<file path="src/rtl/fifo_ctrl_pkg.sv">
// Shared definitions for the FIFO flow-control controller: one-hot state
// encodings and default bank dimensions.
package fifo_ctrl_pkg;

    localparam int STATE_W    = 5;
    localparam int DEF_NUM_CH = 8;
    localparam int DEF_CNT_W  = 4;

    typedef enum logic [STATE_W-1:0] {
        ST_RESET  = 5'b00001,
        ST_INIT   = 5'b00010,
        ST_IDLE   = 5'b00100,
        ST_ACTIVE = 5'b01000,
        ST_ERROR  = 5'b10000
    } state_e;

endpackage

</file>
<file path="src/rtl/fifo_ch_thr_cmp.sv">
// Per-channel occupancy comparator: unsigned compare of one count against
// the registered high/low thresholds, plus a non-empty indication.
module fifo_ch_thr_cmp #(
    parameter int CNT_W = 4
) (
    input  logic [CNT_W-1:0] count,
    input  logic [CNT_W-1:0] sup_thr,
    input  logic [CNT_W-1:0] inf_thr,
    output logic             ge_high,
    output logic             le_low,
    output logic             nonzero
);

    assign ge_high = (count >= sup_thr);
    assign le_low  = (count <= inf_thr);
    assign nonzero = (count != {CNT_W{1'b0}});

endmodule

</file>
<file path="src/rtl/fifo_flow_ctrl_fsm.sv">
// Control FSM for a bank of FIFOs: threshold capture, activity tracking,
// per-channel almost-full/empty flags, hysteretic pause and sticky errors.
module fifo_flow_ctrl_fsm
    import fifo_ctrl_pkg::*;
#(
    parameter int NUM_CH = DEF_NUM_CH,
    parameter int CNT_W  = DEF_CNT_W
) (
    input  logic                    clk,
    input  logic                    reset,
    input  logic                    init,
    input  logic [CNT_W-1:0]        high_thr,
    input  logic [CNT_W-1:0]        low_thr,
    input  logic [NUM_CH*CNT_W-1:0] fifo_count,
    input  logic [NUM_CH-1:0]       fifo_ovf,
    input  logic [NUM_CH-1:0]       fifo_udf,
    output logic [CNT_W-1:0]        sup_thr,
    output logic [CNT_W-1:0]        inf_thr,
    output logic [STATE_W-1:0]      state,
    output logic [NUM_CH-1:0]       almost_full,
    output logic [NUM_CH-1:0]       almost_empty,
    output logic                    pause,
    output logic [NUM_CH-1:0]       err_vec
);

    state_e             state_q, state_d;
    logic [CNT_W-1:0]   sup_thr_q, sup_thr_d;
    logic [CNT_W-1:0]   inf_thr_q, inf_thr_d;
    logic [NUM_CH-1:0]  almost_full_q, almost_full_d;
    logic [NUM_CH-1:0]  almost_empty_q, almost_empty_d;
    logic               pause_q, pause_d;
    logic [NUM_CH-1:0]  err_vec_q, err_vec_d;

    logic [NUM_CH-1:0]  ge_high_s;
    logic [NUM_CH-1:0]  le_low_s;
    logic [NUM_CH-1:0]  nonzero_s;
    logic [NUM_CH-1:0]  err_in_s;
    logic               run_next_s;

    assign err_in_s = fifo_ovf | fifo_udf;

    for (genvar g = 0; g < NUM_CH; g++) begin : g_cmp
        fifo_ch_thr_cmp #(.CNT_W(CNT_W)) u_cmp (
            .count   (fifo_count[g*CNT_W +: CNT_W]),
            .sup_thr (sup_thr_q),
            .inf_thr (inf_thr_q),
            .ge_high (ge_high_s[g]),
            .le_low  (le_low_s[g]),
            .nonzero (nonzero_s[g])
        );
    end

    // Next-state, threshold and error-record logic
    always_comb begin
        state_d   = state_q;
        sup_thr_d = sup_thr_q;
        inf_thr_d = inf_thr_q;
        err_vec_d = err_vec_q;
        if (init) begin
            state_d   = ST_INIT;
            sup_thr_d = high_thr;
            inf_thr_d = low_thr;
            err_vec_d = {NUM_CH{1'b0}};
        end else begin
            case (state_q)
                ST_RESET: state_d = ST_INIT;
                ST_INIT: begin
                    if (inf_thr_q > sup_thr_q) begin
                        state_d = ST_ERROR;
                    end else begin
                        state_d = ST_IDLE;
                    end
                end
                ST_IDLE, ST_ACTIVE: begin
                    if (|err_in_s) begin
                        state_d   = ST_ERROR;
                        err_vec_d = err_vec_q | err_in_s;
                    end else if (|nonzero_s) begin
                        state_d = ST_ACTIVE;
                    end else begin
                        state_d = ST_IDLE;
                    end
                end
                ST_ERROR: begin
                    state_d   = ST_ERROR;
                    err_vec_d = err_vec_q | err_in_s;
                end
                default: state_d = ST_RESET;
            endcase
        end
    end

    // Flags and pause follow the state being entered, so leaving IDLE/ACTIVE
    // clears them on the same edge; set wins over clear inside the band.
    assign run_next_s = (state_d == ST_IDLE) || (state_d == ST_ACTIVE);

    // Flag and pause hysteresis logic
    always_comb begin
        almost_full_d  = {NUM_CH{1'b0}};
        almost_empty_d = {NUM_CH{1'b0}};
        pause_d        = 1'b0;
        if (run_next_s) begin
            almost_full_d  = ge_high_s;
            almost_empty_d = le_low_s;
            if (|ge_high_s) begin
                pause_d = 1'b1;
            end else if (&le_low_s) begin
                pause_d = 1'b0;
            end else begin
                pause_d = pause_q;
            end
        end else begin
            pause_d = 1'b0;
        end
    end

    // State and output registers with synchronous reset
    always_ff @(posedge clk) begin
        if (reset) begin
            state_q        <= ST_RESET;
            sup_thr_q      <= {CNT_W{1'b0}};
            inf_thr_q      <= {CNT_W{1'b0}};
            almost_full_q  <= {NUM_CH{1'b0}};
            almost_empty_q <= {NUM_CH{1'b0}};
            pause_q        <= 1'b0;
            err_vec_q      <= {NUM_CH{1'b0}};
        end else begin
            state_q        <= state_d;
            sup_thr_q      <= sup_thr_d;
            inf_thr_q      <= inf_thr_d;
            almost_full_q  <= almost_full_d;
            almost_empty_q <= almost_empty_d;
            pause_q        <= pause_d;
            err_vec_q      <= err_vec_d;
        end
    end

    assign state        = state_q;
    assign sup_thr      = sup_thr_q;
    assign inf_thr      = inf_thr_q;
    assign almost_full  = almost_full_q;
    assign almost_empty = almost_empty_q;
    assign pause        = pause_q;
    assign err_vec      = err_vec_q;

endmodule

</file>
<file path="config.mk">
export PLATFORM = asap7
export DESIGN_NAME = fifo_flow_ctrl_fsm
export DESIGN_NICKNAME = d
export VERILOG_FILES = /design/src/rtl/fifo_ctrl_pkg.sv /design/src/rtl/fifo_ch_thr_cmp.sv /design/src/rtl/fifo_flow_ctrl_fsm.sv
export SDC_FILE = /design/constraint.sdc
export NUM_CORES = 1
export LEC_CHECK = 0
export BUFFER_PORTS_ARGS = -buffer_cell BUFx2_ASAP7_75t_R
export CAP_MARGIN = 20
export CORE_MARGIN = 1
export CORE_UTILIZATION = 30
export CORNER = WC
export DETAILED_ROUTE_END_ITERATION = 6
export SETUP_SLACK_MARGIN = 20.0
export SYNTH_ARGS = -nofsm -noshare
export SYNTH_HDL_FRONTEND = slang
export SYNTH_SLANG_ARGS = --single-unit
</file>
<file path="constraint.sdc">
# times in ps, capacitances in fF
create_clock -name clk -period 1210 [get_ports clk]
set_input_delay 242 -clock clk [delete_from_list [all_inputs] [get_ports clk]]
set_output_delay 242 -clock clk [all_outputs]
set_load 5 [all_outputs]
</file>
; ---- After elaboration in Yosys (flattened, before gate mapping)
; Index checks and enable logic that the tools add are counted.
[totals]
ff_bits = 38
latchBits = 0
input_bits = 59
mem_bits_rw = 0
mem_count = 0
output_inout_bits = 38
mem_bits_ro = 0
[classes]
div = 0
n_lt_le_gt_ge = 17
reduce_logical = 19
eq_ne = 8
mul = 0
shift = 0
mux = 9
n_addsub = 0
bitwise = 3
[ops]
columns = op, n
row1 = greater-or-equal comparator 4 bit, 8
row2 = <= comparator 4 bit, 8
row3 = nonzero test 4 bit, 8
row4 = OR reduction 8 bit, 3
row5 = case mux 5 bit (4 select lines), 1
row6 = OR 8 bit, 2
row7 = case mux 8 bit (2 select lines), 1
row8 = 2-to-1 mux 5 bit, 3
row9 = "== test 5 x 3 -> 1 bit, second input constant", 2
row10 = "== test 5 x 4 -> 1 bit, second input constant", 2
row11 = 2-to-1 mux 8 bit, 1
row12 = AND reduction 8 bit, 1
row13 = OR reduction 2 bit, 3
row14 = "== test 5 x 1 -> 1 bit, second input constant", 1
row15 = "== test 5 x 2 -> 1 bit, second input constant", 1
row16 = "== test 5 bit, second input constant", 1
row17 = greater-than comparator 4 bit, 1
row18 = 2-to-1 mux 4 bit, 1
row19 = nonzero test 2 bit, 2
row20 = 2-to-1 mux 1 bit, 2
row21 = "!= test 2 bit, second input constant", 1
row22 = AND reduction 2 bit, 1
row23 = logical OR 1 bit, 1
row24 = inverter 1 bit, 1

; ---- Depth between registers and ports, before layout
; Gate-level depths: netlist of the first run.
[depth]
ltp_word = 10
ltp_mapped = 8
ltp_nobuf = 6

; ---- Hierarchy
; From an unflattened synthesis of the first run, not the netlist that was laid out.
[hier_totals]
hier_cells = 358
hier_area_um2 = 40.197
[modules_own_cells]
columns = mod, cells_per_inst, seq_area_each_um2, instances, area_per_inst_um2
row1 = fifo_flow_ctrl_fsm, 190, 11.081, 1, 24.101
row2 = fifo_ch_thr_cmp, 21, 0.000, 8, 2.012

; ---- Worst setup path before layout of the first run
; No wires, ideal clock.
[synth_path]
path_kind = input port to flip-flop
from = in fifo_udf[7]
to = reg almost_empty_q[0] (netlist: almost_empty[0])
setup_time_ps = 29.9
t_arrival_ps = 592.0
setup_slack_ps = 588.1
stages = 8
required_time_ps = 1180.1
path_cell_list = OR4x1 -> OR5x1 -> OR2x2 -> AND2x4 -> BUFx12f -> OR3x1 -> BUFx6f -> AOI21x1
[synth_between]
elab_chain_len = 9
elab_cells_between_ends = 10
[synth_rtl]
columns = element, line
row1 = from (decl), fifo_flow_ctrl_fsm.sv:16  ; input logic [NUM_CH-1:0] fifo_udf,
row2 = OR 8 bit (*), fifo_flow_ctrl_fsm.sv:40  ; assign err_in_s = fifo_ovf | fifo_udf;
row3 = OR reduction 8 bit (*), fifo_flow_ctrl_fsm.sv:75  ; if (|err_in_s) begin
row4 = 2-to-1 mux 5 bit (*), fifo_flow_ctrl_fsm.sv:75
row5 = case mux 5 bit (4 select lines) (*), fifo_flow_ctrl_fsm.sv:65  ; case (state_q)
row6 = 2-to-1 mux 5 bit (*), fifo_flow_ctrl_fsm.sv:59  ; if (init) begin
row7 = == test 5 x 3 -> 1 bit or == test 5 x 4 -> 1 bit (tied branches), fifo_flow_ctrl_fsm.sv:95  ; assign run_next_s = (state_d == ST_IDLE) || (state_d == ST_ACTIVE);
row8 = logical OR 1 bit (*), fifo_flow_ctrl_fsm.sv:95
row9 = inverter 1 bit (no line) (*), n/a
row10 = OR reduction 2 bit (no line) (*), n/a
row11 = to (signal assigned), fifo_flow_ctrl_fsm.sv:124  ; almost_empty_q <= {NUM_CH{1'b0}};
row12 = to (signal assigned), fifo_flow_ctrl_fsm.sv:132  ; almost_empty_q <= almost_empty_d;
row13 = to (decl), fifo_flow_ctrl_fsm.sv:30  ; logic [NUM_CH-1:0] almost_empty_q, almost_empty_d;
; Mark *: on every way between the ends. The rest lies on a longest branch, timed or not.
; A chain may end at the register's enable or synchronous reset.

; ---- Worst setup path after layout of the first run
[layout_path]
from = reg sup_thr_q[2] (netlist: sup_thr[2])
to = out sup_thr[2]
[layout_rtl]
columns = element, line
row1 = from (decl), fifo_flow_ctrl_fsm.sv:27  ; logic [CNT_W-1:0] sup_thr_q, sup_thr_d;
row2 = from (signal assigned), fifo_flow_ctrl_fsm.sv:121  ; sup_thr_q <= {CNT_W{1'b0}};
row3 = from (signal assigned), fifo_flow_ctrl_fsm.sv:129  ; sup_thr_q <= sup_thr_d;
row4 = to (decl), fifo_flow_ctrl_fsm.sv:17  ; output logic [CNT_W-1:0] sup_thr,
; No word-level cell between the ends.

==> impl_results.html, run 1 <==
<table>
<tr><th>Metric</th><th>Value</th></tr>
<tr><th colspan="2">STA</th></tr>
<tr><td>Time the final worst path needs with I/O delays and setup</td><td>614 ps</td></tr>
<tr><td>Final setup vio count</td><td>0</td></tr>
<tr><td>Period utilisation layout</td><td>50.7%</td></tr>
<tr><td>Remaining max-slew budget at the tightest pin</td><td>between 30% and 40%</td></tr>
<tr><td>Final Max Tran Viols</td><td>0</td></tr>
<tr><td>Total Negative Setup Slacks</td><td>0 ps</td></tr>
<tr><td>Max frequency</td><td>1630 MHz</td></tr>
<tr><td>RSZ-0062 raised after global routing</td><td>false</td></tr>
<tr><td>Transition time of the tightest slew-check pin</td><td>222 ps</td></tr>
<tr><td>Setup Skew</td><td>5.61 ps</td></tr>
<tr><td>Final Hold Fails</td><td>0</td></tr>
<tr><th colspan="2">Cells and area</th></tr>
<tr><td>Area added between synthesis and finish</td><td>25.1%</td></tr>
<tr><td>Number of inserted filler cells in the final layout</td><td>610</td></tr>
<tr><td>Footprint of the multi-input gates</td><td>20.8 um^2</td></tr>
<tr><td>Final antenna diode count</td><td>0</td></tr>
<tr><td># nets final</td><td>422</td></tr>
<tr><td>Design area</td><td>44.5 um^2</td></tr>
<tr><td>Footprint of the flip-flops and latches</td><td>roughly 11 um^2</td></tr>
<tr><td>Final Instance Count excl. Fillers</td><td>444</td></tr>
<tr><td>Share of final-layout standard cells stronger than drive strength 1</td><td>between 50 and 60%</td></tr>
<tr><th colspan="2">Routing</th></tr>
<tr><td>Number of optimization iterations in the first detailed-route pass</td><td>4</td></tr>
<tr><td>Detailed-routed wire length on M4</td><td>85 um</td></tr>
<tr><td>Number of design-rule violations left by the first detailed-router iteration</td><td>34</td></tr>
<tr><td>Routed len/inst</td><td>~2.0 um</td></tr>
<tr><td>Sum of routed wire segments on M2</td><td>roughly 330 um</td></tr>
<tr><td>Routed WL</td><td>875 um</td></tr>
<tr><td>Post-route antenna net violation count</td><td>0</td></tr>
<tr><td>DRC viols</td><td>0</td></tr>
<tr><td>DR top layer</td><td>M5</td></tr>
<tr><td>M3 wirelength from detailed routing</td><td>387 um</td></tr>
<tr><td>Total via count in the routed design</td><td>2915</td></tr>
<tr><td>Number of vias per cell</td><td>6.57</td></tr>
<tr><th colspan="2">Synth</th></tr>
<tr><td>Avg Cell Area, Syn</td><td>0.126 um^2</td></tr>
<tr><td>Post-synthesis share of cell area spent on xor and xnor gates</td><td>less than 1%</td></tr>
<tr><td>Mapped Nets</td><td>341</td></tr>
<tr><td>Share of synthesized area occupied by flip-flops and latches</td><td>between 30% and 40%</td></tr>
<tr><td>Dominant cells by area after synthesis</td><td>DFFHQNx1 (31%), OA22x2 (6.1%), INVx1 (5.0%)</td></tr>
<tr><td>Main synth FF type</td><td>DFFHQNx1</td></tr>
<tr><td>Async set-or-reset flop fraction in the synthesized netlist</td><td>0%</td></tr>
<tr><td>Synthesized area</td><td>35.6 um^2</td></tr>
<tr><td>Number of storage elements in the synthesis netlist</td><td>38</td></tr>
<tr><td>Complex-gate fraction of the synthesized area</td><td>31.6%</td></tr>
<tr><td>Combinational family with the most area after synthesis</td><td>compound AO/OA/AOI/OAI gates</td></tr>
<tr><td>Area share of fa/ha/maj cells after synthesis</td><td>between 4 and 5%</td></tr>
<tr><td>Share of the synthesized area in the top cell type</td><td>31.1%</td></tr>
<tr><td>Cell accounting for the most synthesized area</td><td>DFFHQNx1</td></tr>
<tr><td>Most frequently used cell type in the post-synthesis netlist</td><td>INVx1</td></tr>
<tr><td>Post-Synthesis Cells</td><td>282</td></tr>
<tr><td>Count of warnings emitted by yosys</td><td>1</td></tr>
<tr><td>Simple-gate share of the synthesized area</td><td>between 20% and 30%</td></tr>
<tr><td>Count of different cell masters after synthesis</td><td>33</td></tr>
<tr><td>Leading cell types by count after synthesis</td><td>INVx1 (41), DFFHQNx1 (38), BUFx2 (21), OR2x2 (18)</td></tr>
<tr><th colspan="2">Worst setup path</th></tr>
<tr><td>Max incr delay on CP</td><td>175 ps</td></tr>
<tr><td>CP cell instances</td><td>INVx1, BUFx2</td></tr>
<tr><td>Worst r2r path cells</td><td>7</td></tr>
<tr><td>Signal arrival time at the worst endpoint</td><td>between 300 and 400 ps</td></tr>
<tr><td>End of the worst register-to-register path</td><td>almost_empty[0]</td></tr>
<tr><td>Slowest cell on crit path</td><td>DFFHQNx1</td></tr>
<tr><td>Worst-path maximum fanout</td><td>21</td></tr>
<tr><td>Worst flop-to-flop path startpoint</td><td>inf_thr[1]</td></tr>
<tr><td>Reg-to-reg setup timing slack</td><td>638 ps</td></tr>
<tr><td>CP required</td><td>968 ps</td></tr>
<tr><td>Type of element capturing the critical path</td><td>output pin</td></tr>
<tr><td>Critical Path Source Type</td><td>flip-flop</td></tr>
<tr><td>Startpoint-to-endpoint class of the critical path</td><td>flip-flop to output pin</td></tr>
<tr><th colspan="2">CTS</th></tr>
<tr><td>CTS Buffer Depth</td><td>2</td></tr>
<tr><td>Clock Latency Late Sink</td><td>82 ps</td></tr>
<tr><td>Post_cts resized</td><td>0</td></tr>
<tr><td>Cts bufs inserted</td><td>5</td></tr>
<tr><td>CTS tree</td><td>built</td></tr>
<tr><td>Clock root cell</td><td>BUFx4</td></tr>
<tr><td>Num Clock Sinks</td><td>38</td></tr>
<tr><td>Max H-tree Level</td><td>2</td></tr>
<tr><td>Worst-path clk slew</td><td>37 ps</td></tr>
<tr><td>CTS hold repair buffers</td><td>0</td></tr>
<tr><td>Setup fix buffers added after clock tree synthesis</td><td>0</td></tr>
<tr><th colspan="2">Power and ir drop</th></tr>
<tr><td>Sw Share</td><td>26.5%</td></tr>
<tr><td>Worst IR drop on VDD</td><td>approximately 0.77 mV</td></tr>
<tr><td>Logic gate share of total power</td><td>21.5%</td></tr>
<tr><td>Post-layout total power</td><td>0.0791 mW</td></tr>
<tr><td>Static leakage</td><td>534 nW</td></tr>
<tr><td>Relative contribution of sequential cells to total power</td><td>approximately two fifths</td></tr>
<tr><td>Power density cells</td><td>1780 nW/um^2</td></tr>
<tr><td>Clock Power Share</td><td>37.7%</td></tr>
<tr><td>Switching Power</td><td>0.0209 mW</td></tr>
<tr><td>Cell internal pwr</td><td>0.0576 mW</td></tr>
<tr><th colspan="2">Hold path</th></tr>
<tr><td>WHS Path Cells</td><td>1</td></tr>
<tr><td>Hold path start</td><td>err_vec[2]</td></tr>
<tr><td>Worst hold endpoint</td><td>err_vec[2]</td></tr>
<tr><td>Min-Delay Path Class</td><td>flip-flop to flip-flop</td></tr>
<tr><th colspan="2">Floorplanning</th></tr>
<tr><td>Overall die height</td><td>between 10 and 15 um</td></tr>
<tr><td>Floorplan Core Area</td><td>117 um^2</td></tr>
<tr><td>Overall die area</td><td>166 um^2</td></tr>
<tr><td>FP Rows</td><td>40</td></tr>
<tr><td>Horizontal extent of the die</td><td>12.9 um</td></tr>
<tr><td>Io pins</td><td>97</td></tr>
<tr><td>Effective utilization at floorplan</td><td>between 30% and 40%</td></tr>
<tr><th colspan="2">Global routing</th></tr>
<tr><td>Vias in the first global route</td><td>~2800</td></tr>
<tr><td>GRT Resource Usage Total</td><td>roughly 6.3%</td></tr>
<tr><td>Maximum number of pins on one net before global-route repair</td><td>22</td></tr>
<tr><td>First-pass GRT wire length</td><td>1.36 mm</td></tr>
<tr><td>Gr ovfl total</td><td>0</td></tr>
<tr><th colspan="2">Placement</th></tr>
<tr><td>Post-detailed-placement half-perimeter wirelength</td><td>about 710 um</td></tr>
<tr><td>Number of placed instances with taps included</td><td>436</td></tr>
<tr><td>Final Wtd Congestion</td><td>0.557</td></tr>
<tr><td>Placement-stage cell area</td><td>between 40 and 50 um^2</td></tr>
<tr><td>Buffers added on ports</td><td>96</td></tr>
<tr><th colspan="2">Run status</th></tr>
<tr><td>Result of the run</td><td>complete, no violations</td></tr>
<tr><th colspan="2">Run</th></tr>
<tr><td>Max-cap viol count</td><td>0</td></tr>
</table>
metal layers:
layer / track usage (%) / up-vias
M1: - / 1166
M4: 2.55 / 78
M5: 3.40 / 0
M3: 11.6 / 194
M6: 0 / 0
M7: 0 / -
M2: 13.8 / 1477
flip-flops by register name, indices dropped and copies added (netlist names):
name          flops
err_vec           8
inf_thr           4
almost_full       8
sup_thr           4
pause             1
state             5
almost_empty      8
cells in the final DEF (no fill, tap or decap), drive strengths merged:
cell type / netlist / final
OAI22: 1 / 1
OAI21: 7 / 7
BUF: 23 / 104
OA22: 15 / 15
AO22: 12 / 12
NOR3: 1 / 1
OR4: 11 / 11
AO221: 7 / 7
AOI22: 3 / 3
AO21: 9 / 9
MAJ: 11 / 11
AOI21: 9 / 9
XOR2: 1 / 1
XNOR2: 1 / 1
AO222: 1 / 1
INV: 41 / 42
AND2: 10 / 10
OA21: 6 / 6
OR2: 18 / 18
DFFHQN: 38 / 38
AND3: 2 / 2
OR5: 6 / 6
OR3: 3 / 3
NOR2: 11 / 11
OA31: 1 / 1
OA211: 15 / 15
AND5: 2 / 2
AO32: 4 / 4
NAND2: 13 / 13
how the worst max path moves through the flow:
stage                           start               to  cells after the start
final                      sup_thr[2]       sup_thr[2]                      2
after global routing       sup_thr[2]       sup_thr[2]                      2
after CTS                  sup_thr[2]       sup_thr[2]                      2
after detailed placement  fifo_udf[7]  almost_empty[0]                      8
after global placement    fifo_udf[7]  almost_empty[0]                      8
after floorplan           fifo_udf[7]  almost_empty[0]                      8
power groups by stage:
stage	combinational, mW	sequential (mW)	clock [mW]
global route	0.0178	0.0323	0.0309
floorplan	0.0132	0.0319	0
finish	0.0170	0.0323	0.0298
global placement	0.0170	0.0334	0
CTS	0.0171	0.0322	0.0300
detailed placement	0.0170	0.0334	0
metrics by stage:
step / hold slack (ps) / setup slack [ps] / util (%)
after floorplan: 76.2 / 588 / -
after global placement: 78.2 / 523 / 36.8
after detailed placement: 79.1 / 517 / 36.8
after CTS: 79.1 / 594 / 38.0
after global routing: 82.9 / 580 / 38.0
final: 78.3 / 596 / 38.0
cells by family after synthesis:
group / count (synthesis)
AND/OR/NAND/NOR: 77
AO/OA/AOI/OAI: 90
buffers and inverters: 64
adder cells (fa/ha/maj): 11
flip-flops: 38
XOR/XNOR: 2
final cells by class:
| cell class | instances | share of cell area, % |
|---|---|---|
| tap | 80 | 5.24 |
| multi-input combinational | 180 | 46.7 |
| inverter | 41 | 4.03 |
| clock buffer | 7 | 3.11 |
| sequential | 38 | 24.9 |
| clock inverter | 1 | 0.164 |
| timing repair buffer | 97 | 15.9 |
critical path: cells and delay by family, from the launching register on:
family	cells	cell delay [ps]
DFF	1	175
buffers and inverters	2	114
No activity file was read; power rests on OpenSTA's default activity.
==> run 2, diff against run 1 <==
- ABC_AREA: not set -> 1
- clock period: 1210 -> 560 ps (I/O delays scaled with it)
==> impl_results.html, run 2 <==
<table>
<tr><th>Metric</th><th>Value</th></tr>
<tr><th colspan="2">Run status</th></tr>
<tr><td>Result of the run</td><td>complete, no violations</td></tr>
<tr><th colspan="2">Floorplanning</th></tr>
<tr><td>Floorplan Core Area</td><td>142 um^2 (+21%)</td></tr>
<tr><td>Effective utilization at floorplan</td><td>30.4% (+0.034 points)</td></tr>
<tr><td>Overall die height</td><td>14.0 um (+8.5%)</td></tr>
<tr><td>Overall die area</td><td>196 um^2 (+18%)</td></tr>
<tr><td>Horizontal extent of the die</td><td>14.0 um (+8.5%)</td></tr>
<tr><td>Io pins</td><td>97 (unchanged)</td></tr>
<tr><td>FP Rows</td><td>44 (+10%)</td></tr>
<tr><th colspan="2">Placement</th></tr>
<tr><td>Worst slack, placed</td><td>113 ps (-403 ps)</td></tr>
<tr><td>Final Wtd Congestion</td><td>0.576 (+3.3%)</td></tr>
<tr><td>Buffers added on ports</td><td>96 (unchanged)</td></tr>
<tr><td>Post-detailed-placement half-perimeter wirelength</td><td>842 um (+18%)</td></tr>
<tr><td>Placement-stage cell area</td><td>52.1 um^2 (+21%)</td></tr>
<tr><th colspan="2">Routing</th></tr>
<tr><td>M3 wirelength from detailed routing</td><td>464 um (+20%)</td></tr>
<tr><td>Sum of routed wire segments on M2</td><td>385 um (+17%)</td></tr>
<tr><td>Number of vias per cell</td><td>5.87 (-11%)</td></tr>
<tr><td>Number of design-rule violations left by the first detailed-router iteration</td><td>56 (+65%)</td></tr>
<tr><td>Routed len/inst</td><td>1.76 um (-10%)</td></tr>
<tr><td>Number of optimization iterations in the first detailed-route pass</td><td>4 (unchanged)</td></tr>
<tr><td>Post-route antenna net violation count</td><td>0 (unchanged)</td></tr>
<tr><td>Detailed-routed wire length on M4</td><td>69 um (-19%)</td></tr>
<tr><td>Routed WL</td><td>997 um (+14%)</td></tr>
<tr><td>DRC viols</td><td>0 (unchanged)</td></tr>
<tr><td>Total via count in the routed design</td><td>3314 (+14%)</td></tr>
<tr><th colspan="2">STA</th></tr>
<tr><td>Worst hold slack across all endpoints</td><td>52.9 ps (-25.5 ps)</td></tr>
<tr><td>Remaining max-slew budget at the tightest pin</td><td>57.0% (+26 points)</td></tr>
<tr><td>Time the final worst path needs with I/O delays and setup</td><td>469 ps</td></tr>
<tr><td>Post-layout worst setup margin</td><td>91.0 ps (-505 ps)</td></tr>
<tr><td>Setup Skew</td><td>6.35 ps (+0.740 ps)</td></tr>
<tr><td>Final setup vio count</td><td>0 (unchanged)</td></tr>
<tr><td>Max frequency</td><td>2130 MHz</td></tr>
<tr><td>Period utilisation layout</td><td>83.7%</td></tr>
<tr><td>RSZ-0062 raised after global routing</td><td>false</td></tr>
<tr><td>Final Hold Fails</td><td>0 (unchanged)</td></tr>
<tr><td>Transition time of the tightest slew-check pin</td><td>138 ps (-84.6 ps)</td></tr>
<tr><td>Total Negative Setup Slacks</td><td>0 ps (unchanged)</td></tr>
<tr><td>Final Max Tran Viols</td><td>0 (unchanged)</td></tr>
<tr><th colspan="2">Worst setup path</th></tr>
<tr><td>Slowest cell on crit path</td><td>DFFHQNx1</td></tr>
<tr><td>Signal arrival time at the worst endpoint</td><td>357 ps (-15 ps)</td></tr>
<tr><td>CP cell instances</td><td>INVx1, BUFx2</td></tr>
<tr><td>Worst-path maximum fanout</td><td>8 (-62%)</td></tr>
<tr><td>Max incr delay on CP</td><td>137 ps (-38 ps)</td></tr>
<tr><td>Family with the most delay on the worst path</td><td>buffers and inverters</td></tr>
<tr><td>Critical Path Source Type</td><td>flip-flop</td></tr>
<tr><td>Type of element capturing the critical path</td><td>output pin</td></tr>
<tr><td>CP required</td><td>448 ps (-520 ps)</td></tr>
<tr><td>Worst path buffer plus inverter count</td><td>2 (unchanged)</td></tr>
<tr><td>Startpoint-to-endpoint class of the critical path</td><td>flip-flop to output pin</td></tr>
<tr><th colspan="2">Synth</th></tr>
<tr><td>Avg Cell Area, Syn</td><td>0.115 um^2 (-8.9%)</td></tr>
<tr><td>Count of different cell masters after synthesis</td><td>33 (unchanged)</td></tr>
<tr><td>Most frequently used cell type in the post-synthesis netlist</td><td>INVx1</td></tr>
<tr><td>Async set-or-reset flop fraction in the synthesized netlist</td><td>0% (unchanged)</td></tr>
<tr><td>Synthesized area</td><td>43.1 um^2 (+21%)</td></tr>
<tr><td>Cell accounting for the most synthesized area</td><td>DFFHQNx1</td></tr>
<tr><td>Count of warnings emitted by yosys</td><td>1 (unchanged)</td></tr>
<tr><td>Leading cell types by count after synthesis</td><td>INVx1 (65), NOR2x1 (57), NAND2x1 (44), DFFHQNx1 (38), OA21x2 (24)</td></tr>
<tr><td>Mapped Nets</td><td>434 (+27%)</td></tr>
<tr><td>Share of synthesized area occupied by flip-flops and latches</td><td>25.7% (-5.4 points)</td></tr>
<tr><td>Number of storage elements in the synthesis netlist</td><td>38 (unchanged)</td></tr>
<tr><td>Dominant cells by area after synthesis</td><td>DFFHQNx1 (26%), NOR2x1 (12%), NAND2x1 (8.9%)</td></tr>
<tr><td>Main synth FF type</td><td>DFFHQNx1</td></tr>
<tr><td>Share of the synthesized area in the top cell type</td><td>25.7% (-5.4 points)</td></tr>
<tr><td>Post-Synthesis Cells</td><td>375 (+33%)</td></tr>
<tr><th colspan="2">Cells and area</th></tr>
<tr><td># nets final</td><td>535 (+27%)</td></tr>
<tr><td>Area added between synthesis and finish</td><td>22.6%</td></tr>
<tr><td>Commonest non-fill, non-tap cell in the layout</td><td>BUFx2</td></tr>
<tr><td>Share of final-layout standard cells stronger than drive strength 1</td><td>43.2% (-9.6 points)</td></tr>
<tr><td>Share of the core filled with cells in the final layout</td><td>37.3% (-0.70 points)</td></tr>
<tr><td>Final antenna diode count</td><td>0 (unchanged)</td></tr>
<tr><td>Design area</td><td>52.9 um^2 (+19%)</td></tr>
<tr><td>Most frequent cells in the layout</td><td>BUFx2 (106), INVx1 (65), NOR2x1 (57)</td></tr>
<tr><th colspan="2">Hold path</th></tr>
<tr><td>Min-Delay Path Class</td><td>input port to flip-flop</td></tr>
<tr><th colspan="2">Global routing</th></tr>
<tr><td>First-pass GRT wire length</td><td>1.57 mm (+15%)</td></tr>
<tr><td>Vias in the first global route</td><td>3362 (+20%)</td></tr>
<tr><td>GRT Resource Usage Total</td><td>6.38% (+0.035 points)</td></tr>
<tr><td>Gr ovfl total</td><td>0 (unchanged)</td></tr>
<tr><td>Maximum number of pins on one net before global-route repair</td><td>17 (-23%)</td></tr>
<tr><th colspan="2">Power and ir drop</th></tr>
<tr><td>Static leakage</td><td>615 nW (+15%)</td></tr>
<tr><td>Worst IR drop on VDD</td><td>1.12 mV (+44%)</td></tr>
<tr><td>Power density cells</td><td>3150 nW/um^2 (+78%)</td></tr>
<tr><th colspan="2">CTS</th></tr>
<tr><td>Clock Latency Late Sink</td><td>82 ps (about the same)</td></tr>
<tr><td>Cts bufs inserted</td><td>5 (unchanged)</td></tr>
<tr><td>Setup fix buffers added after clock tree synthesis</td><td>0 (unchanged)</td></tr>
<tr><td>Post_cts resized</td><td>0 (unchanged)</td></tr>
<tr><td>Clock root cell</td><td>BUFx4</td></tr>
<tr><td>CTS Buffer Depth</td><td>2 (unchanged)</td></tr>
<tr><td>Max H-tree Level</td><td>2 (unchanged)</td></tr>
<tr><td>CTS tree</td><td>built</td></tr>
<tr><td>CTS hold repair buffers</td><td>0 (unchanged)</td></tr>
<tr><td>Num Clock Sinks</td><td>38 (unchanged)</td></tr>
<tr><td>Worst-path clk slew</td><td>35 ps (-2 ps)</td></tr>
<tr><th colspan="2">Run</th></tr>
<tr><td>Max-cap viol count</td><td>0 (unchanged)</td></tr>
</table>
==> run 2: metrics by stage <==
stage | cells | total power [mW]
floorplan | 375 | 0.117
global placement | 557 | 0.131
detailed placement | 557 | 0.131
CTS | 565 | 0.168
global route | 565 | 0.173
finish | 565 | 0.167
==> run 2: logic make-up after synthesis <==
kind of cell             Yosys count  share of synthesized area, %
AO/OA/AOI/OAI                     69                          18.6
buffers and inverters             88                          11.6
adder cells (fa/ha/maj)           17                          5.17
XOR/XNOR                          17                          6.36
AND/OR/NAND/NOR                  146                          32.6
flip-flops                        38                          25.7
==> run 2: layout make-up <==
type                       instances  area [um^2]
clock inverter                     2        0.146
clock buffer                       6        0.627
tap                               88         2.57
multi-input combinational        249         27.1
timing repair buffer             108         7.96
sequential                        38         11.1
fill                             768         88.9
inverter                          74         3.44
==> run 2: worst paths after layout <==
path                   start         endpoint  slack (ps)  cells after the start
setup / recovery  inf_thr[3]       inf_thr[3]          91                      2
hold / removal         reset         state[1]          53                      2
setup reg to reg  inf_thr[0]  almost_empty[0]         110                      9
hold reg to reg        pause            pause          96                      3
==> run 2: report_power, final <==
| group | total, mW | switching (mW) | internal, mW |
|---|---|---|---|
| sequential | 0.0680 | 0.00202 | 0.0659 |
| clock | 0.0382 | 0.0218 | 0.0163 |
| combinational | 0.0606 | 0.0346 | 0.0254 |
| total | 0.167 | 0.0585 | 0.108 |
==> run 2: metal layers <==
metal / GRT usage [%] / vias to the layer above / share of wire [%]
M7: 0 / - / 0
M6: 0 / 0 / 0
M5: 3.33 / 0 / 7.8
M4: 2.27 / 67 / 6.9
M3: 12.6 / 141 / 47
M2: 13.0 / 1734 / 39
M1: - / 1372 / -
==> run 2: worst register-to-register path, stage delays in order, from the launching register on <==
cell	delay [ps]
DFFHQNx1	134
INVx4	35
NAND2x1	27
NOR2x1	23
OAI21x1	28
AOI21x1	24
AOI21x1	29
OAI21x1	46
BUFx3	63
NOR2x1	20
==> run 3, diff against run 2 <==
- ABC_AREA: 1 -> 0
- clock period: 560 -> 430 ps (I/O delays scaled with it)
==> impl_results.html, run 3 (same netlist as run 1, synthesis figures left out) <==
<table>
<tr><th>Metric</th><th>Value</th></tr>
<tr><th colspan="2">Routing</th></tr>
<tr><td>DRC viols</td><td>0 (unchanged)</td></tr>
<tr><td>Routed WL</td><td>907 um (-9.0%)</td></tr>
<tr><td>Number of design-rule violations left by the first detailed-router iteration</td><td>64 (+14%)</td></tr>
<tr><td>Number of vias per cell</td><td>6.26 (+6.7%)</td></tr>
<tr><td>Routed len/inst</td><td>1.80 um (+1.8%)</td></tr>
<tr><td>Total via count in the routed design</td><td>3162 (-4.6%)</td></tr>
<tr><td>Post-route antenna net violation count</td><td>0 (unchanged)</td></tr>
<tr><td>Number of optimization iterations in the first detailed-route pass</td><td>4 (unchanged)</td></tr>
<tr><th colspan="2">Cells and area</th></tr>
<tr><td>Number of inserted filler cells in the final layout</td><td>628 (-18%)</td></tr>
<tr><td>Footprint of the multi-input gates</td><td>21.0 um^2 (-23%)</td></tr>
<tr><td>Final antenna diode count</td><td>0 (unchanged)</td></tr>
<tr><td>Final Instance Count excl. Fillers</td><td>505 (-11%)</td></tr>
<tr><td>Area added between synthesis and finish</td><td>38.4%</td></tr>
<tr><td>Most frequent cells in the layout</td><td>BUFx2 (148), INVx1 (39), DFFHQNx1 (38)</td></tr>
<tr><td># nets final</td><td>483 (-9.7%)</td></tr>
<tr><td>Share of final-layout standard cells stronger than drive strength 1</td><td>60.5% (+17 points)</td></tr>
<tr><td>Design area</td><td>49.3 um^2 (-6.8%)</td></tr>
<tr><td>Commonest non-fill, non-tap cell in the layout</td><td>BUFx2</td></tr>
<tr><td>Footprint of the flip-flops and latches</td><td>11.1 um^2 (unchanged)</td></tr>
<tr><th colspan="2">Worst setup path</th></tr>
<tr><td>Startpoint-to-endpoint class of the critical path</td><td>flip-flop to flip-flop</td></tr>
<tr><td>Reg-to-reg setup timing slack</td><td>-16 ps (-125 ps)</td></tr>
<tr><td>End of the worst register-to-register path</td><td>pause</td></tr>
<tr><td>CP endpoint</td><td>pause</td></tr>
<tr><td>Worst-path maximum fanout</td><td>7 (-1)</td></tr>
<tr><td>Critical Path Source Type</td><td>flip-flop</td></tr>
<tr><td>Signal arrival time at the worst endpoint</td><td>529 ps (+172 ps)</td></tr>
<tr><td>Worst flop-to-flop path startpoint</td><td>inf_thr[1]</td></tr>
<tr><td>CP required</td><td>513 ps (+65 ps)</td></tr>
<tr><td>Launching element of the worst setup path</td><td>inf_thr[1]</td></tr>
<tr><td>Worst r2r path cells</td><td>7 (-2)</td></tr>
<tr><td>Type of element capturing the critical path</td><td>flip-flop</td></tr>
<tr><th colspan="2">Placement</th></tr>
<tr><td>Final Wtd Congestion</td><td>0.563 (-2.1%)</td></tr>
<tr><td>Placement-stage cell area</td><td>47.9 um^2 (-8.1%)</td></tr>
<tr><td>Number of placed instances with taps included</td><td>493 (-11%)</td></tr>
<tr><td>Buffers added on ports</td><td>96 (unchanged)</td></tr>
<tr><td>Post-detailed-placement half-perimeter wirelength</td><td>742 um (-12%)</td></tr>
<tr><th colspan="2">Global routing</th></tr>
<tr><td>Maximum number of pins on one net before global-route repair</td><td>21 (+4)</td></tr>
<tr><td>Gr ovfl total</td><td>0 (unchanged)</td></tr>
<tr><td>Vias in the first global route</td><td>3100 (-7.8%)</td></tr>
<tr><td>GRT Resource Usage Total</td><td>6.65% (+0.26 points)</td></tr>
<tr><td>First-pass GRT wire length</td><td>1.43 mm (-8.9%)</td></tr>
<tr><th colspan="2">STA</th></tr>
<tr><td>Time the final worst path needs with I/O delays and setup</td><td>446 ps</td></tr>
<tr><td>Final Max Tran Viols</td><td>0 (unchanged)</td></tr>
<tr><td>Final Hold Fails</td><td>0 (unchanged)</td></tr>
<tr><td>Remaining max-slew budget at the tightest pin</td><td>68.4% (+11 points)</td></tr>
<tr><td>Final setup vio count</td><td>11 (+11)</td></tr>
<tr><td>Post-layout worst setup margin</td><td>-15.5 ps (-107 ps)</td></tr>
<tr><td>Period utilisation layout</td><td>104%</td></tr>
<tr><td>Setup Skew</td><td>5.44 ps (-0.906 ps)</td></tr>
<tr><td>Worst hold slack across all endpoints</td><td>39.3 ps (-13.6 ps)</td></tr>
<tr><td>Max frequency</td><td>2240 MHz</td></tr>
<tr><td>RSZ-0062 raised after global routing</td><td>true</td></tr>
<tr><td>Transition time of the tightest slew-check pin</td><td>101 ps (-36.5 ps)</td></tr>
<tr><td>Total Negative Setup Slacks</td><td>-70.9 ps (-70.9 ps)</td></tr>
<tr><th colspan="2">Floorplanning</th></tr>
<tr><td>Overall die height</td><td>12.9 um (-7.8%)</td></tr>
<tr><td>Floorplan Core Area</td><td>117 um^2 (-17%)</td></tr>
<tr><td>Overall die area</td><td>166 um^2 (-15%)</td></tr>
<tr><td>Horizontal extent of the die</td><td>12.9 um (-7.8%)</td></tr>
<tr><td>Effective utilization at floorplan</td><td>30.4% (-0.034 points)</td></tr>
<tr><td>Io pins</td><td>97 (unchanged)</td></tr>
<tr><td>FP Rows</td><td>40 (-9.1%)</td></tr>
<tr><th colspan="2">Run status</th></tr>
<tr><td>Violated checks</td><td>negative setup slack</td></tr>
<tr><td>Result of the run</td><td>complete, but fails checks</td></tr>
<tr><th colspan="2">Power and ir drop</th></tr>
<tr><td>Static leakage</td><td>617 nW (+0.29%)</td></tr>
<tr><td>Post-layout total power</td><td>0.208 mW (+25%)</td></tr>
<tr><td>Power density cells</td><td>4220 nW/um^2 (+34%)</td></tr>
<tr><td>Worst IR drop on VDD</td><td>1.37 mV (+23%)</td></tr>
<tr><th colspan="2">CTS</th></tr>
<tr><td>Num Clock Sinks</td><td>38 (unchanged)</td></tr>
<tr><td>Worst-path clk slew</td><td>37 ps (about the same)</td></tr>
<tr><td>Max H-tree Level</td><td>2 (unchanged)</td></tr>
<tr><td>Clock Latency Late Sink</td><td>81 ps (about the same)</td></tr>
<tr><td>Cts bufs inserted</td><td>5 (unchanged)</td></tr>
<tr><td>CTS hold repair buffers</td><td>0 (unchanged)</td></tr>
<tr><td>CTS tree</td><td>built</td></tr>
<tr><td>CTS Buffer Depth</td><td>2 (unchanged)</td></tr>
<tr><td>Clock root cell</td><td>BUFx4</td></tr>
<tr><th colspan="2">Hold path</th></tr>
<tr><td>Min-Delay Path Class</td><td>input port to flip-flop</td></tr>
<tr><th colspan="2">Run</th></tr>
<tr><td>Max-cap viol count</td><td>0 (unchanged)</td></tr>
</table>
run 3: cell types whose count changed in the layout (fill, tap and decap cells not counted), moves of 15 or more:
cell | previous run | this run
BUFx2 | 106 | 148
INVx1 | 65 | 39
NAND2x1 | 44 | 13
NOR2x1 | 57 | 2
OA211x2 | 0 | 15
OA21x2 | 24 | 6
OA22x2 | 0 | 15
OR2x2 | 3 | 18
XOR2x2 | 16 | 1
run 3: how the worst min path moves through the flow:
| stage | start | cells past startpoint | end | slack, ps |
|---|---|---|---|---|
| floorplan | err_vec[1] | 1 | err_vec[1] | 76 |
| global route | fifo_udf[1] | 3 | err_vec[1] | 38 |
| global placement | err_vec[7] | 1 | err_vec[7] | 78 |
| detailed placement | err_vec[1] | 1 | err_vec[1] | 79 |
| CTS | fifo_udf[1] | 3 | err_vec[1] | 38 |
| finish | fifo_udf[1] | 3 | err_vec[1] | 39 |
run 3: per-layer routing:
| layer | global-route usage, % | routed length, um | part of all wire, % | up-vias |
|---|---|---|---|---|
| M5 | 2.91 | 63 | 6.9 | 0 |
| M7 | 0 | 0 | 0 | - |
| M2 | 13.9 | 327 | 36 | 1594 |
| M6 | 0 | 0 | 0 | 0 |
| M4 | 2.84 | 100 | 11 | 62 |
| M1 | - | - | - | 1287 |
| M3 | 13.0 | 415 | 46 | 219 |
run 3: where the power goes:
part / internal (mW) / leakage, nW / switching (mW)
registers: 0.0845 / 99.5 / 0.00169
logic: 0.0316 / 499 / 0.0294
clock network: 0.0324 / 17.8 / 0.0281
total: 0.148 / 617 / 0.0592
run 3: per-stage QoR:
step,setup WS [ps],utilization (%)
floorplan,-39.9,-
global placement,-38.5,40.8
detailed placement,-40.9,40.8
CTS,-12.8,41.9
global route,-21.4,42.1
finish,-15.5,42.1
run 3: layout make-up:
| type | instances | share of cell area [%] |
|---|---|---|
| multi-input combinational | 180 | 42.5 |
| tap | 80 | 4.73 |
| clock buffer | 7 | 1.86 |
| timing repair buffer | 158 | 24.6 |
| clock inverter | 1 | 0.148 |
| inverter | 41 | 3.70 |
| sequential | 38 | 22.5 |
run 3: repair_timing:
item / 4_1_cts / 5_1_grt
setup buffers: 3 / 0
cloned: 1 / 0
endpoints found under the setup margin: 17 / 22
gates resized for setup: 0 / 2
pin swaps: 5 / 0
run 3: worst max-delay path, cell delays in order (launching register included):
cell	delay (ps)
DFFHQNx1	110
BUFx6f	45
OA211x2	54
AO221x1	46
OA22x2	44
OR5x1	71
OA31x2	40
OA21x2	36
